`src/rtl/trojan_guarded_alu.sv`:
```
// trojan_guarded_alu: registered ALU with shadow datapath, trigger detection and lockout FSM.
// Define TROJAN_MODEL_EN to plant the modelled Trojan in the primary datapath.
module trojan_guarded_alu_core #(
    parameter int WIDTH = 8,
    parameter logic [WIDTH-1:0] TRIG_A = 8'hA5,
    parameter logic [WIDTH-1:0] TRIG_B = 8'h5A,
    parameter bit TROJAN = 1'b0
) (
    input  logic [WIDTH-1:0] a,
    input  logic [WIDTH-1:0] b,
    input  logic [1:0]       opcode,
    output logic [WIDTH-1:0] res,
    output logic             cy
);
    logic [WIDTH:0] ext;
    logic           hit;
    always_comb begin
        ext = opcode == 2'b00 ? {1'b0, a} + {1'b0, b} :
              opcode == 2'b01 ? {1'b0, a} - {1'b0, b} :
              opcode == 2'b10 ? {1'b0, a & b} : {1'b0, a ^ b};
        hit = TROJAN && opcode == 2'b11 && a == ~TRIG_A && b == ~TRIG_B;
        res = hit ? '0 : ext[WIDTH-1:0];
        cy  = ext[WIDTH];
    end
endmodule

module trojan_guarded_alu #(
    parameter int WIDTH = 8,
    parameter logic [WIDTH-1:0] TRIG_A = 8'hA5,
    parameter logic [WIDTH-1:0] TRIG_B = 8'h5A,
    parameter int ALERT_THRESH = 3,
    parameter int QUIET_CYCLES = 8,
    parameter int LOCK_CYCLES = 16
) (
    input  logic             clk,
    input  logic             rst,
    input  logic             in_valid,
    output logic             in_ready,
    input  logic [WIDTH-1:0] a,
    input  logic [WIDTH-1:0] b,
    input  logic [1:0]       opcode,
    output logic             out_valid,
    output logic [WIDTH-1:0] result,
    output logic             carry,
    output logic             zero,
    output logic             detect,
    output logic             mitigation_active,
    output logic             locked,
    output logic [7:0]       det_count
);
`ifdef TROJAN_MODEL_EN
    localparam bit TROJAN = 1'b1;
`else
    localparam bit TROJAN = 1'b0;
`endif
    localparam int EW = $clog2(ALERT_THRESH + 1);
    localparam int QW = $clog2(QUIET_CYCLES + 1);
    localparam int LW = $clog2(LOCK_CYCLES + 1);

    typedef enum logic [1:0] {NORMAL, ALERT, LOCKOUT, RECOVER} state_t;
    state_t state, ns;
    logic [EW-1:0] ep;
    logic [QW-1:0] qt;
    logic [LW-1:0] lt;
    logic [WIDTH-1:0] p_res, s_res, out_res;
    logic p_cy, s_cy, acc, det;

    trojan_guarded_alu_core #(.WIDTH(WIDTH), .TRIG_A(TRIG_A), .TRIG_B(TRIG_B), .TROJAN(TROJAN)) u_primary (
        .a(a), .b(b), .opcode(opcode), .res(p_res), .cy(p_cy)
    );
    trojan_guarded_alu_core #(.WIDTH(WIDTH), .TRIG_A(TRIG_A), .TRIG_B(TRIG_B), .TROJAN(1'b0)) u_shadow (
        .a(a), .b(b), .opcode(opcode), .res(s_res), .cy(s_cy)
    );

    always_comb begin
        acc     = in_valid & in_ready;
        det     = acc & ({p_res, p_cy} != {s_res, s_cy} || (opcode == 2'b11 && a == TRIG_A && b == TRIG_B));
        out_res = det ? s_res : p_res;
        ns      = state;
        case (state)
            NORMAL:  ns = det ? (ALERT_THRESH == 1 ? LOCKOUT : ALERT) : NORMAL;
            ALERT:   ns = det ? (ep + EW'(1) == EW'(ALERT_THRESH) ? LOCKOUT : ALERT) :
                           (qt == QW'(QUIET_CYCLES - 1) ? NORMAL : ALERT);
            LOCKOUT: ns = lt == LW'(LOCK_CYCLES - 1) ? RECOVER : LOCKOUT;
            default: ns = NORMAL;
        endcase
    end

    always_ff @(posedge clk or posedge rst) begin
        if (rst) begin
            state             <= NORMAL;
            ep                <= '0;
            qt                <= '0;
            lt                <= '0;
            in_ready          <= 1'b1;
            locked            <= 1'b0;
            mitigation_active <= 1'b0;
        end else begin
            state             <= ns;
            ep                <= (ns == NORMAL || ns == RECOVER) ? '0 : det ? ep + EW'(1) : ep;
            qt                <= (state == ALERT && ns == ALERT && !det) ? qt + QW'(1) : '0;
            lt                <= (state == LOCKOUT && ns == LOCKOUT) ? lt + LW'(1) : '0;
            in_ready          <= ns != LOCKOUT && ns != RECOVER;
            locked            <= ns == LOCKOUT;
            mitigation_active <= ns != NORMAL;
        end
    end

    always_ff @(posedge clk or posedge rst) begin
        if (rst) begin
            out_valid <= 1'b0;
            result    <= '0;
            carry     <= 1'b0;
            zero      <= 1'b0;
            detect    <= 1'b0;
            det_count <= '0;
        end else begin
            out_valid <= acc;
            if (acc) begin
                result <= out_res;
                carry  <= det ? s_cy : p_cy;
                zero   <= out_res == '0;
                detect <= det;
            end
            if (det && det_count != 8'hFF) det_count <= det_count + 8'd1;
        end
    end
endmodule

```
`config.mk`:
```
export PLATFORM = asap7
export DESIGN_NAME = trojan_guarded_alu
export DESIGN_NICKNAME = d
export VERILOG_FILES = /design/src/rtl/trojan_guarded_alu.sv
export SDC_FILE = /design/constraint.sdc
export NUM_CORES = 1
export LEC_CHECK = 0
export ABC_CLOCK_PERIOD_IN_PS = 850
export BUFFER_PORTS_ARGS = -buffer_cell BUFx2_ASAP7_75t_R
export CAP_MARGIN = 20
export CORE_ASPECT_RATIO = 2
export CORE_MARGIN = 3
export CORE_UTILIZATION = 55
export CORNER = WC
export DETAILED_ROUTE_END_ITERATION = 8
export PLACE_DENSITY_LB_ADDON = 0.15
export SLEW_MARGIN = 20
export SYNTH_ARGS = -nofsm -noshare
export SYNTH_HDL_FRONTEND = slang
export SYNTH_SLANG_ARGS = --single-unit
```
`constraint.sdc`:
```
# times in ps, capacitances in fF
create_clock -name clk -period 850 [get_ports clk]
set_clock_uncertainty 20 [all_clocks]
set_input_delay 170 -clock clk [delete_from_list [all_inputs] [get_ports clk]]
set_output_delay 170 -clock clk [all_outputs]
set_load 5 [all_outputs]
```
After elaboration in Yosys (flattened, before gate mapping)
Index checks and enable logic that the tools add are counted.
Storage, ports and cells
  register bits after elaboration: 36
  latch bits: 0
  bits in writable memories: 0
  ROM bits: 0
  input bits: 21
  memories kept: 0
Operators by class
  $add $sub $neg: 6
  multiply operators: 0
  divide/modulo/power cells: 0
  $lt $le $gt $ge: 0
  eq/ne operators: 16
  shift operators: 0
  multiplexer cells: 13
  bitwise gates (word level): 4
  reduce and logical (&&, ||, !) cells: 15
Operator list (count)
  9-bit two-way mux: 2
  2-bit == test (second input constant): 6
  8-bit by 8-bit adder with 9-bit output: 1
  8-bit by 8-bit subtractor with 9-bit output: 1
  8-bit by 1-bit adder with 8-bit output (second input constant): 1
  8-bit AND: 1
  8-bit by 7-bit == test with 1-bit output (second input constant): 1
  8-bit == test (second input constant): 1
  8-bit zero test: 1
  2-bit two-way mux: 4
  8-bit two-way mux: 1
  8-bit != test (second input constant): 1
  8-bit XOR: 1
  1-bit logical AND: 7
  2-bit by 1-bit == test with 1-bit output (second input constant): 3
  2-bit zero test: 3
  2-bit one-hot mux with 3 select lines: 1
  5-bit by 1-bit adder with 5-bit output (second input constant): 1
  5-bit by 4-bit == test with 1-bit output (second input constant): 1
  5-bit two-way mux: 1
  4-bit by 1-bit adder with 4-bit output (second input constant): 1
  4-bit by 3-bit == test with 1-bit output (second input constant): 1
  4-bit two-way mux: 1
  2-bit != test (second input constant): 2
  other kinds (6): 10

Logic depth before layout (Yosys ltp)
Gate-level depths: netlist (run 1).
  depth after elaboration: 10
  depth in mapped cells: 11
  gate-level depth less buffers: 10

By module
Synthesis (run 1) repeated with hierarchy kept, for this count alone.
Unflattened totals
  cells, all modules: 491
  area total of the unflattened synthesis: 59.603 µm²
Modules (own cells, without submodules)
  trojan_guarded_alu_core: times used 2, cells each 145, area an instance 15.178 µm², seq. area each 0.000 µm²
  trojan_guarded_alu: times used 1, cells each 201, area an instance 29.247 µm², seq. area each 13.647 µm²

Least setup slack after synthesis (run 1)
Ideal clock, no wire load.
  kind: input port to flip-flop
  from: input port a[3]
  to: register det_count[5]
  setup time: 39.8 ps
  arrival: 609.6 ps
  data required time: 790.2 ps
  path slack: 180.5 ps
  cell stages on the path: 8
  cell sequence: BUFx2 > OR4x1 > OR5x1 > OR5x1 > OR4x1 > OR3x1 > OR2x2 > XNOR2x1
Between the ends
  word-level cells in the longest chain between the ends: 5
Ends and longest elaborated chain
  start, declared: RTL line 39  | input logic [WIDTH-1:0] a,
  8-bit == test: RTL line 77  | det = acc & ({p_res, p_cy} != {s_res, s_cy} || (opcode == 2'b11 && a == TRIG_A && b == TRIG_B));
  1-bit logical AND (2 in a row): RTL line 77
  1-bit AND: RTL line 77
  1-bit logical AND: RTL line 125  | if (det && det_count != 8'hFF) det_count <= det_count + 8'd1;
  end signal, assigned: RTL line 125
  end, declared: RTL line 49  | output logic [7:0] det_count
Every way passes these cells.
A chain may end at the register's enable or synchronous reset.

Worst setup path after layout (run 1)
  from: input port b[6]
  to: register det_count[5]
Between the ends
  word-level cells in the longest chain between the ends: 4
Ends and longest elaborated chain
  start, declared: RTL line 40  | input logic [WIDTH-1:0] b,
  8-bit by 7-bit == test with 1-bit output: RTL line 77
  1-bit logical AND: RTL line 77
  1-bit AND: RTL line 77
  1-bit logical AND: RTL line 125
Every way passes these cells.

==> results_dict.tcl, run 1 <==
set metrics [dict create \
    slew_viol_final 0 \
    setup_viol 0 \
    drc_errors 0 \
    synth_cells 302 \
    syn-cell-area_um2 38.7 \
    die_w_um 11.9 \
    grtUsageTotal_pct 4.84 \
    synth_common_cells "INVx1, DFFASRHQNx1, NAND2x1" \
    criticalPathCategory "input port to flop" \
    slowest_stage "OR4x1" \
    yosysSeqAreaShare_pct 35.3 \
    synth-main-ff-cell "DFFASRHQNx1" \
    drive_above_1_share_pct 33.9 \
    place_area_um2 45.2 \
    status "finished clean" \
    htree_levels 2 \
    hp-class "flop to flop" \
    synth_top_area_cell "DFFASRHQNx1" \
    crit_chain "BUFx2 > INVx2 > OR4x1 > OR5x1 > OR5x1 > OR4x1 > OR3x1 > OR2x2 > XNOR2x1" \
    synth_cell_types 34 \
    grt_start_max_net_pins 24 \
    maxSlewHeadroom_pct 38.3 \
    clock_power_share_pct 29.8 \
    path_clk_slew_ps 30 \
    start_util_pct 56.6 \
    holdWs_ps 65.0 \
    hold_depth 1 \
    drt-total-wl_um 844 \
    cts_tree "done" \
    m4WireLength_um 82 \
    final_area_um2 46.0 \
    core_area_um2 68.3 \
    synthTopCellsByArea "DFFASRHQNx1, INVx1, XNOR2x2" \
    fin_nets 402 \
    worstPathMaxFanout 6 \
    grt_pass1_wl_mm 1.33 \
    die-area_um2 213 \
    gp_congestion 0.602 \
    crit_buf_inv 2 \
    net-switching-power_w 0.0000290 \
    synthArstFlopShare_pct 100 \
    ant_nets 0 \
    fin_crit_ps 628 \
    pwr-share-seq_pct 34.7 \
    rows 43 \
    swShare_pct 35.0 \
    cts_root_buf "BUFx4" \
    worst_ep_arrival_time_ps 657 \
    post-route-period-util_pct 73.9 \
    hold_violations 0 \
    cts_resized 0 \
    power.density_nw_per_um2 1810 \
    postCtsSetupBuffers 0 \
    irDropWorstVdd_mv 1.47 \
    maxCapViolCount 0 \
    worst_slew_pin_slew_ps 197 \
    avgSynthCellArea_um2 0.128 \
    portBuffers 43 \
    die_h_um 17.9 \
    holdBufCountCts 0 \
    yosysMostFrequentCell "INVx1" \
    cts_num_sinks 36 \
    synth-seq-cells 36 \
    crit_required_ps 879 \
    yosys_warnings 1 \
    setup-tns-final_ps 0 \
    combPwrFrac_pct 35.5 \
    drt_iter0_drc 95 \
    cts_made_buffers 5 \
    leakage_nw 441 \
    start_kind "input port" \
    io_pins 44 \
    fmax_mhz 1590 \
    reg2reg_depth 7 \
    via_per_inst 6.09 \
    power.internal_w 0.0000536 \
    critical_path.top_delay_family "simple AND/OR/NAND/NOR gates" \
    drt-m2-wl_um 226 \
    wl_per_cell_um 1.82 \
    dpl.hpwl_um 731 \
    gr-total-overflow 0 \
    grt_pass1_vias 2717 \
    vias 2827 \
    yosysTopAreaCellShare_pct 35.3 \
    cts_buffer_depth 2 \
    cpPeakStageDelay_ps 85 \
    rsz0062_at_grt "no" \
    cp_num_cells 9 \
    clock_latency_ps 78 \
    end_kind "flop" \
    antenna_cells 0 \
    wl_m3_um 487 \
    first_pass_iters 4 \
    areaGrowthSynthToFinish_pct 18.8 \
]
final timing paths:
| kind | endpoint | start | slack (ps) |
|---|---|---|---|
| hold / removal | result[0]$_DFFE_PP0P_ | result[0]$_DFFE_PP0P_ | 65 |
| min in group asynchronous | ep[0]$_DFFE_PP0P_ | rst | 86 |
| setup reg to reg | det_count[5]$_DFFE_PP0P_ | in_ready$_DFF_PP1_ | 337 |
| hold reg to reg | result[0]$_DFFE_PP0P_ | result[0]$_DFFE_PP0P_ | 65 |
| max in group asynchronous | qt[2]$_DFF_PP0_ | rst | 585 |
| setup / recovery | det_count[5]$_DFFE_PP0P_ | b[6] | 222 |
cells in the final DEF (no fill, tap or decap), types with 10 or more instances in the layout:
cell / instances
AND2x2: 15
AND3x1: 14
AO21x1: 16
BUFx2: 46
DFFASRHQNx1: 36
INVx1: 54
MAJx2: 10
NAND2x1: 20
OA21x2: 16
OR3x1: 19
TIEHIx1: 36
XNOR2x2: 12
metrics by stage:
step | power, W | cells | setup WS, ps | util (%)
2_1_floorplan | 0.0000527 | 337 | 181 | -
3_3_place_gp | 0.0000589 | 457 | 142 | 66.2
3_5_place_dp | 0.0000592 | 457 | 137 | 66.2
4_1_cts | 0.0000836 | 464 | 226 | 67.3
5_1_grt | 0.0000862 | 464 | 215 | 67.3
6_report | 0.0000830 | 464 | 222 | 67.3
cells by family (layout without fill, tap and decap cells):
| family | Yosys count | after routing | share of synthesized area (%) |
|---|---|---|---|
| buffers and inverters | 67 | 108 | 8.51 |
| other | 1 | 36 | 0.113 |
| and+or+nand+nor | 100 | 100 | 24.0 |
| AOI/OAI and AO/OA | 68 | 68 | 20.1 |
| DFF | 36 | 36 | 35.3 |
| adders and majority gates | 13 | 13 | 4.97 |
| xor gates and xnor gates | 17 | 17 | 7.08 |
flip-flops by register name, summed over array words and instances, names as in the netlist:
register and count:
state 2, lt 5, result 8, det_count 8, detect 1, out_valid 1
carry 1, mitigation_active 1, in_ready 1, locked 1, zero 1, qt 4
ep 2
power groups by stage:
stage / Combinational (W) / Clock, W / Sequential, W
CTS: 0.0000297 / 0.0000252 / 0.0000288
global placement: 0.0000294 / 0 / 0.0000295
global route: 0.0000310 / 0.0000263 / 0.0000289
finish: 0.0000295 / 0.0000247 / 0.0000288
detailed placement: 0.0000296 / 0 / 0.0000295
floorplan: 0.0000232 / 0 / 0.0000295
cell type report:
cell class              instances  area [µm²]
clock buffers                   7       0.787
fillers                       415        22.3
inverters                      56        2.48
multi-input cells             198        21.7
flip-flops and latches         36        13.6
well taps                      86        2.51
tie cells                      36        1.57
repair buffers                 45        3.28
per-layer routing:
metal  GRT usage (%)  vias to the layer above  share of wire, %
M7                 0                        -                 0
M6                 0                        0                 0
M5              2.48                        0               5.6
M4              1.84                       35               9.7
M3              11.6                      128                58
M2              7.26                     1547                27
M1                 -                     1117                 -
No activity file was read; power rests on OpenSTA's default activity.
==> run 2: changes to the inputs <==
--- a/config.mk
+++ b/config.mk
@@ -5,12 +5,12 @@
 export SDC_FILE = /design/constraint.sdc
 export NUM_CORES = 1
 export LEC_CHECK = 0
-export ABC_CLOCK_PERIOD_IN_PS = 850
+export ABC_CLOCK_PERIOD_IN_PS = 500
 export BUFFER_PORTS_ARGS = -buffer_cell BUFx2_ASAP7_75t_R
 export CAP_MARGIN = 20
 export CORE_ASPECT_RATIO = 2
 export CORE_MARGIN = 3
-export CORE_UTILIZATION = 55
+export CORE_UTILIZATION = 52
 export CORNER = WC
 export DETAILED_ROUTE_END_ITERATION = 8
 export PLACE_DENSITY_LB_ADDON = 0.15
==> constraint.sdc (replaced) <==
# times in ps, capacitances in fF
create_clock -name clk -period 500 [get_ports clk]
set_clock_uncertainty 20 [all_clocks]
set_input_delay 100 -clock clk [delete_from_list [all_inputs] [get_ports clk]]
set_output_delay 100 -clock clk [all_outputs]
set_load 5 [all_outputs]
==> run 2 against run 1 <==
Compared with the run above:
- via count up 6.8%
- first-iteration DRC count down 22%
- die area up 3.3%
- sequential power up 70%
- register-to-register slack worse by 300 ps
- worst hold slack worse by 40 ps
- non-clock buffer count up 62
- combinational power up 97%
- cell area up 12%
- core utilization up 4.1 points
- clock power up 70%
- count of clock-buffer cells in the layout unchanged
==> results_dict.tcl, run 2 (synthesized netlist as in run 1, its figures left out) <==
set metrics [dict create \
    status "finished clean" \
    post-route-period-util_pct 98.5 \
    fin_crit_ps 493 \
    fin_nets 464 \
    maxCapViolCount 0 \
    instances_no_fill 528 \
    vias 3019 \
    top_regs "det_count (8), result (8), lt (5)" \
    pwr-share-seq_pct 32.8 \
    worstPathMaxFanout 4 \
    grt_util_m3_pct 12.9 \
    worst_slack_ps 7.33 \
    clock_power_share_pct 28.3 \
    cts_made_buffers 5 \
    final_area_um2 51.3 \
    placed_cells_incl_taps 516 \
    drive_above_1_share_pct 44.5 \
    criticalPathCategory "input port to flop" \
    gp_congestion 0.566 \
    cpPeakStageDelay_ps 80 \
    rsz0062_at_grt "no" \
    crit_required_ps 527 \
    crit_buf_inv 2 \
    grt_util_m2_pct 7.54 \
    combPwrFrac_pct 38.9 \
    antenna_cells 0 \
    die_w_um 12.1 \
    areaGrowthSynthToFinish_pct 32.6 \
    end_kind "flop" \
    power.internal_w 0.0000973 \
    start_util_pct 53.9 \
    cts_tree "done" \
    die_h_um 18.2 \
    global_route.usage.m4_pct 1.45 \
    ant_nets 0 \
    swShare_pct 34.4 \
    holdBufCountCts 0 \
    gr-total-overflow 0 \
    leakage_nw 527 \
    cts_num_sinks 36 \
    wl_per_cell_um 1.70 \
    start_kind "input port" \
    core_area_um2 71.9 \
    worst_ep_arrival_time_ps 520 \
    grt_pass1_wl_mm 1.44 \
    hp-class "input port to async pin" \
    irDropWorstVdd_mv 1.09 \
    first_pass_iters 4 \
    setup_viol 0 \
    slowest_stage "OR5x1" \
    place_area_um2 49.7 \
    cp_num_cells 9 \
    hold_violations 0 \
    place_ws_ps -95.3 \
    grt.busiest_layer "M3" \
    clock_latency_ps 78 \
    grt_start_max_net_pins 21 \
    critical_path.top_delay_family "simple AND/OR/NAND/NOR gates" \
    drt_iter0_drc 74 \
    holdWs_ps 25.3 \
    io_pins 44 \
    die-area_um2 220 \
    drt-total-wl_um 897 \
    maxSlewHeadroom_pct 46.6 \
    layout_commonest_cell "BUFx2" \
    net-switching-power_w 0.0000512 \
    htree_levels 2 \
    final_cell_mix "BUFx2, INVx1, DFFASRHQNx1, TIEHIx1" \
    grt_pass1_vias 3064 \
    slew_viol_final 0 \
    via_per_inst 5.72 \
    p_total_w 0.000149 \
    reg2reg_depth 7 \
    fmax_mhz 2030 \
    drc_errors 0 \
    dpl.hpwl_um 785 \
    cts_root_buf "BUFx4" \
    portBuffers 43 \
    worst_slew_pin_slew_ps 171 \
    n_fill_cell 433 \
    rows 44 \
    crit_chain "BUFx6f > INVx2 > OR4x1 > OR5x1 > OR5x1 > OR4x1 > OR3x1 > OR2x2 > XNOR2x1" \
    power.density_nw_per_um2 2900 \
    path_clk_slew_ps 29 \
    grtUsageTotal_pct 5.05 \
    cts_buffer_depth 2 \
]
[run 2: cell types whose count changed in the layout (fill, tap and decap cells not counted)]
cell	before	now
INVx1	54	49
AND2x4	0	1
INVx3	0	1
AND2x2	15	14
BUFx2	46	93
NAND2x1	20	19
BUFx6f	0	5
INVx2	2	6
BUFx3	0	9
NAND2x2	1	2
BUFx4f	0	1
[run 2: area by class of cell]
cell class	instances	area (µm²)	area share [%]
flip-flops and latches	36	13.6	26.6
well taps	88	2.57	5.00
tie cells	36	1.57	3.07
inverters	56	2.57	5.00
clock buffers	7	0.787	1.53
repair buffers	107	8.34	16.3
multi-input cells	198	21.8	42.6
[run 2: power by group through the flow]
stage          sequential [W]  combinational [W]   clock, W
4_1_cts             0.0000490          0.0000581  0.0000428
5_1_grt             0.0000491          0.0000611  0.0000448
6_report            0.0000489          0.0000580  0.0000421
3_3_place_gp        0.0000501          0.0000564          0
3_5_place_dp        0.0000502          0.0000569          0
2_1_floorplan       0.0000500          0.0000400          0
[run 2: per-stage QoR]
| step | TNS, ps | utilization [%] |
|---|---|---|
| floorplan | -402 | - |
| global placement | -1405 | 69.2 |
| detailed placement | -1488 | 69.2 |
| CTS | 0 | 71.2 |
| global route | 0 | 71.4 |
| finish | 0 | 71.4 |
[run 2: metal layers]
| metal | vias to the layer above | routed length (µm) | share of wire, % |
|---|---|---|---|
| M1 | 1241 | - | - |
| M2 | 1630 | 251 | 28 |
| M3 | 121 | 534 | 60 |
| M4 | 27 | 65 | 7.2 |
| M5 | 0 | 46 | 5.1 |
| M6 | 0 | 0 | 0 |
| M7 | - | 0 | 0 |
[run 2: path summary, 6_finish.rpt]
kind | startpoint | slack [ps] | endpoint
max | a[0] | 7 | det_count[5]$_DFFE_PP0P_
min | rst | 25 | carry$_DFFE_PP0P_
max reg2reg | in_ready$_DFF_PP1_ | 41 | det_count[5]$_DFFE_PP0P_
min reg2reg | result[0]$_DFFE_PP0P_ | 63 | result[0]$_DFFE_PP0P_
max in group asynchronous | rst | 315 | result[1]$_DFFE_PP0P_
min in group clk | result[0]$_DFFE_PP0P_ | 63 | result[0]$_DFFE_PP0P_
[run 2: what timing repair did]
item / in CTS / in global routing
resized for setup: 18 / 1
setup buffers: 4 / 1
pin swaps: 7 / 3
endpoints found under the setup margin: 4 / 2
cloned: 0 / 0
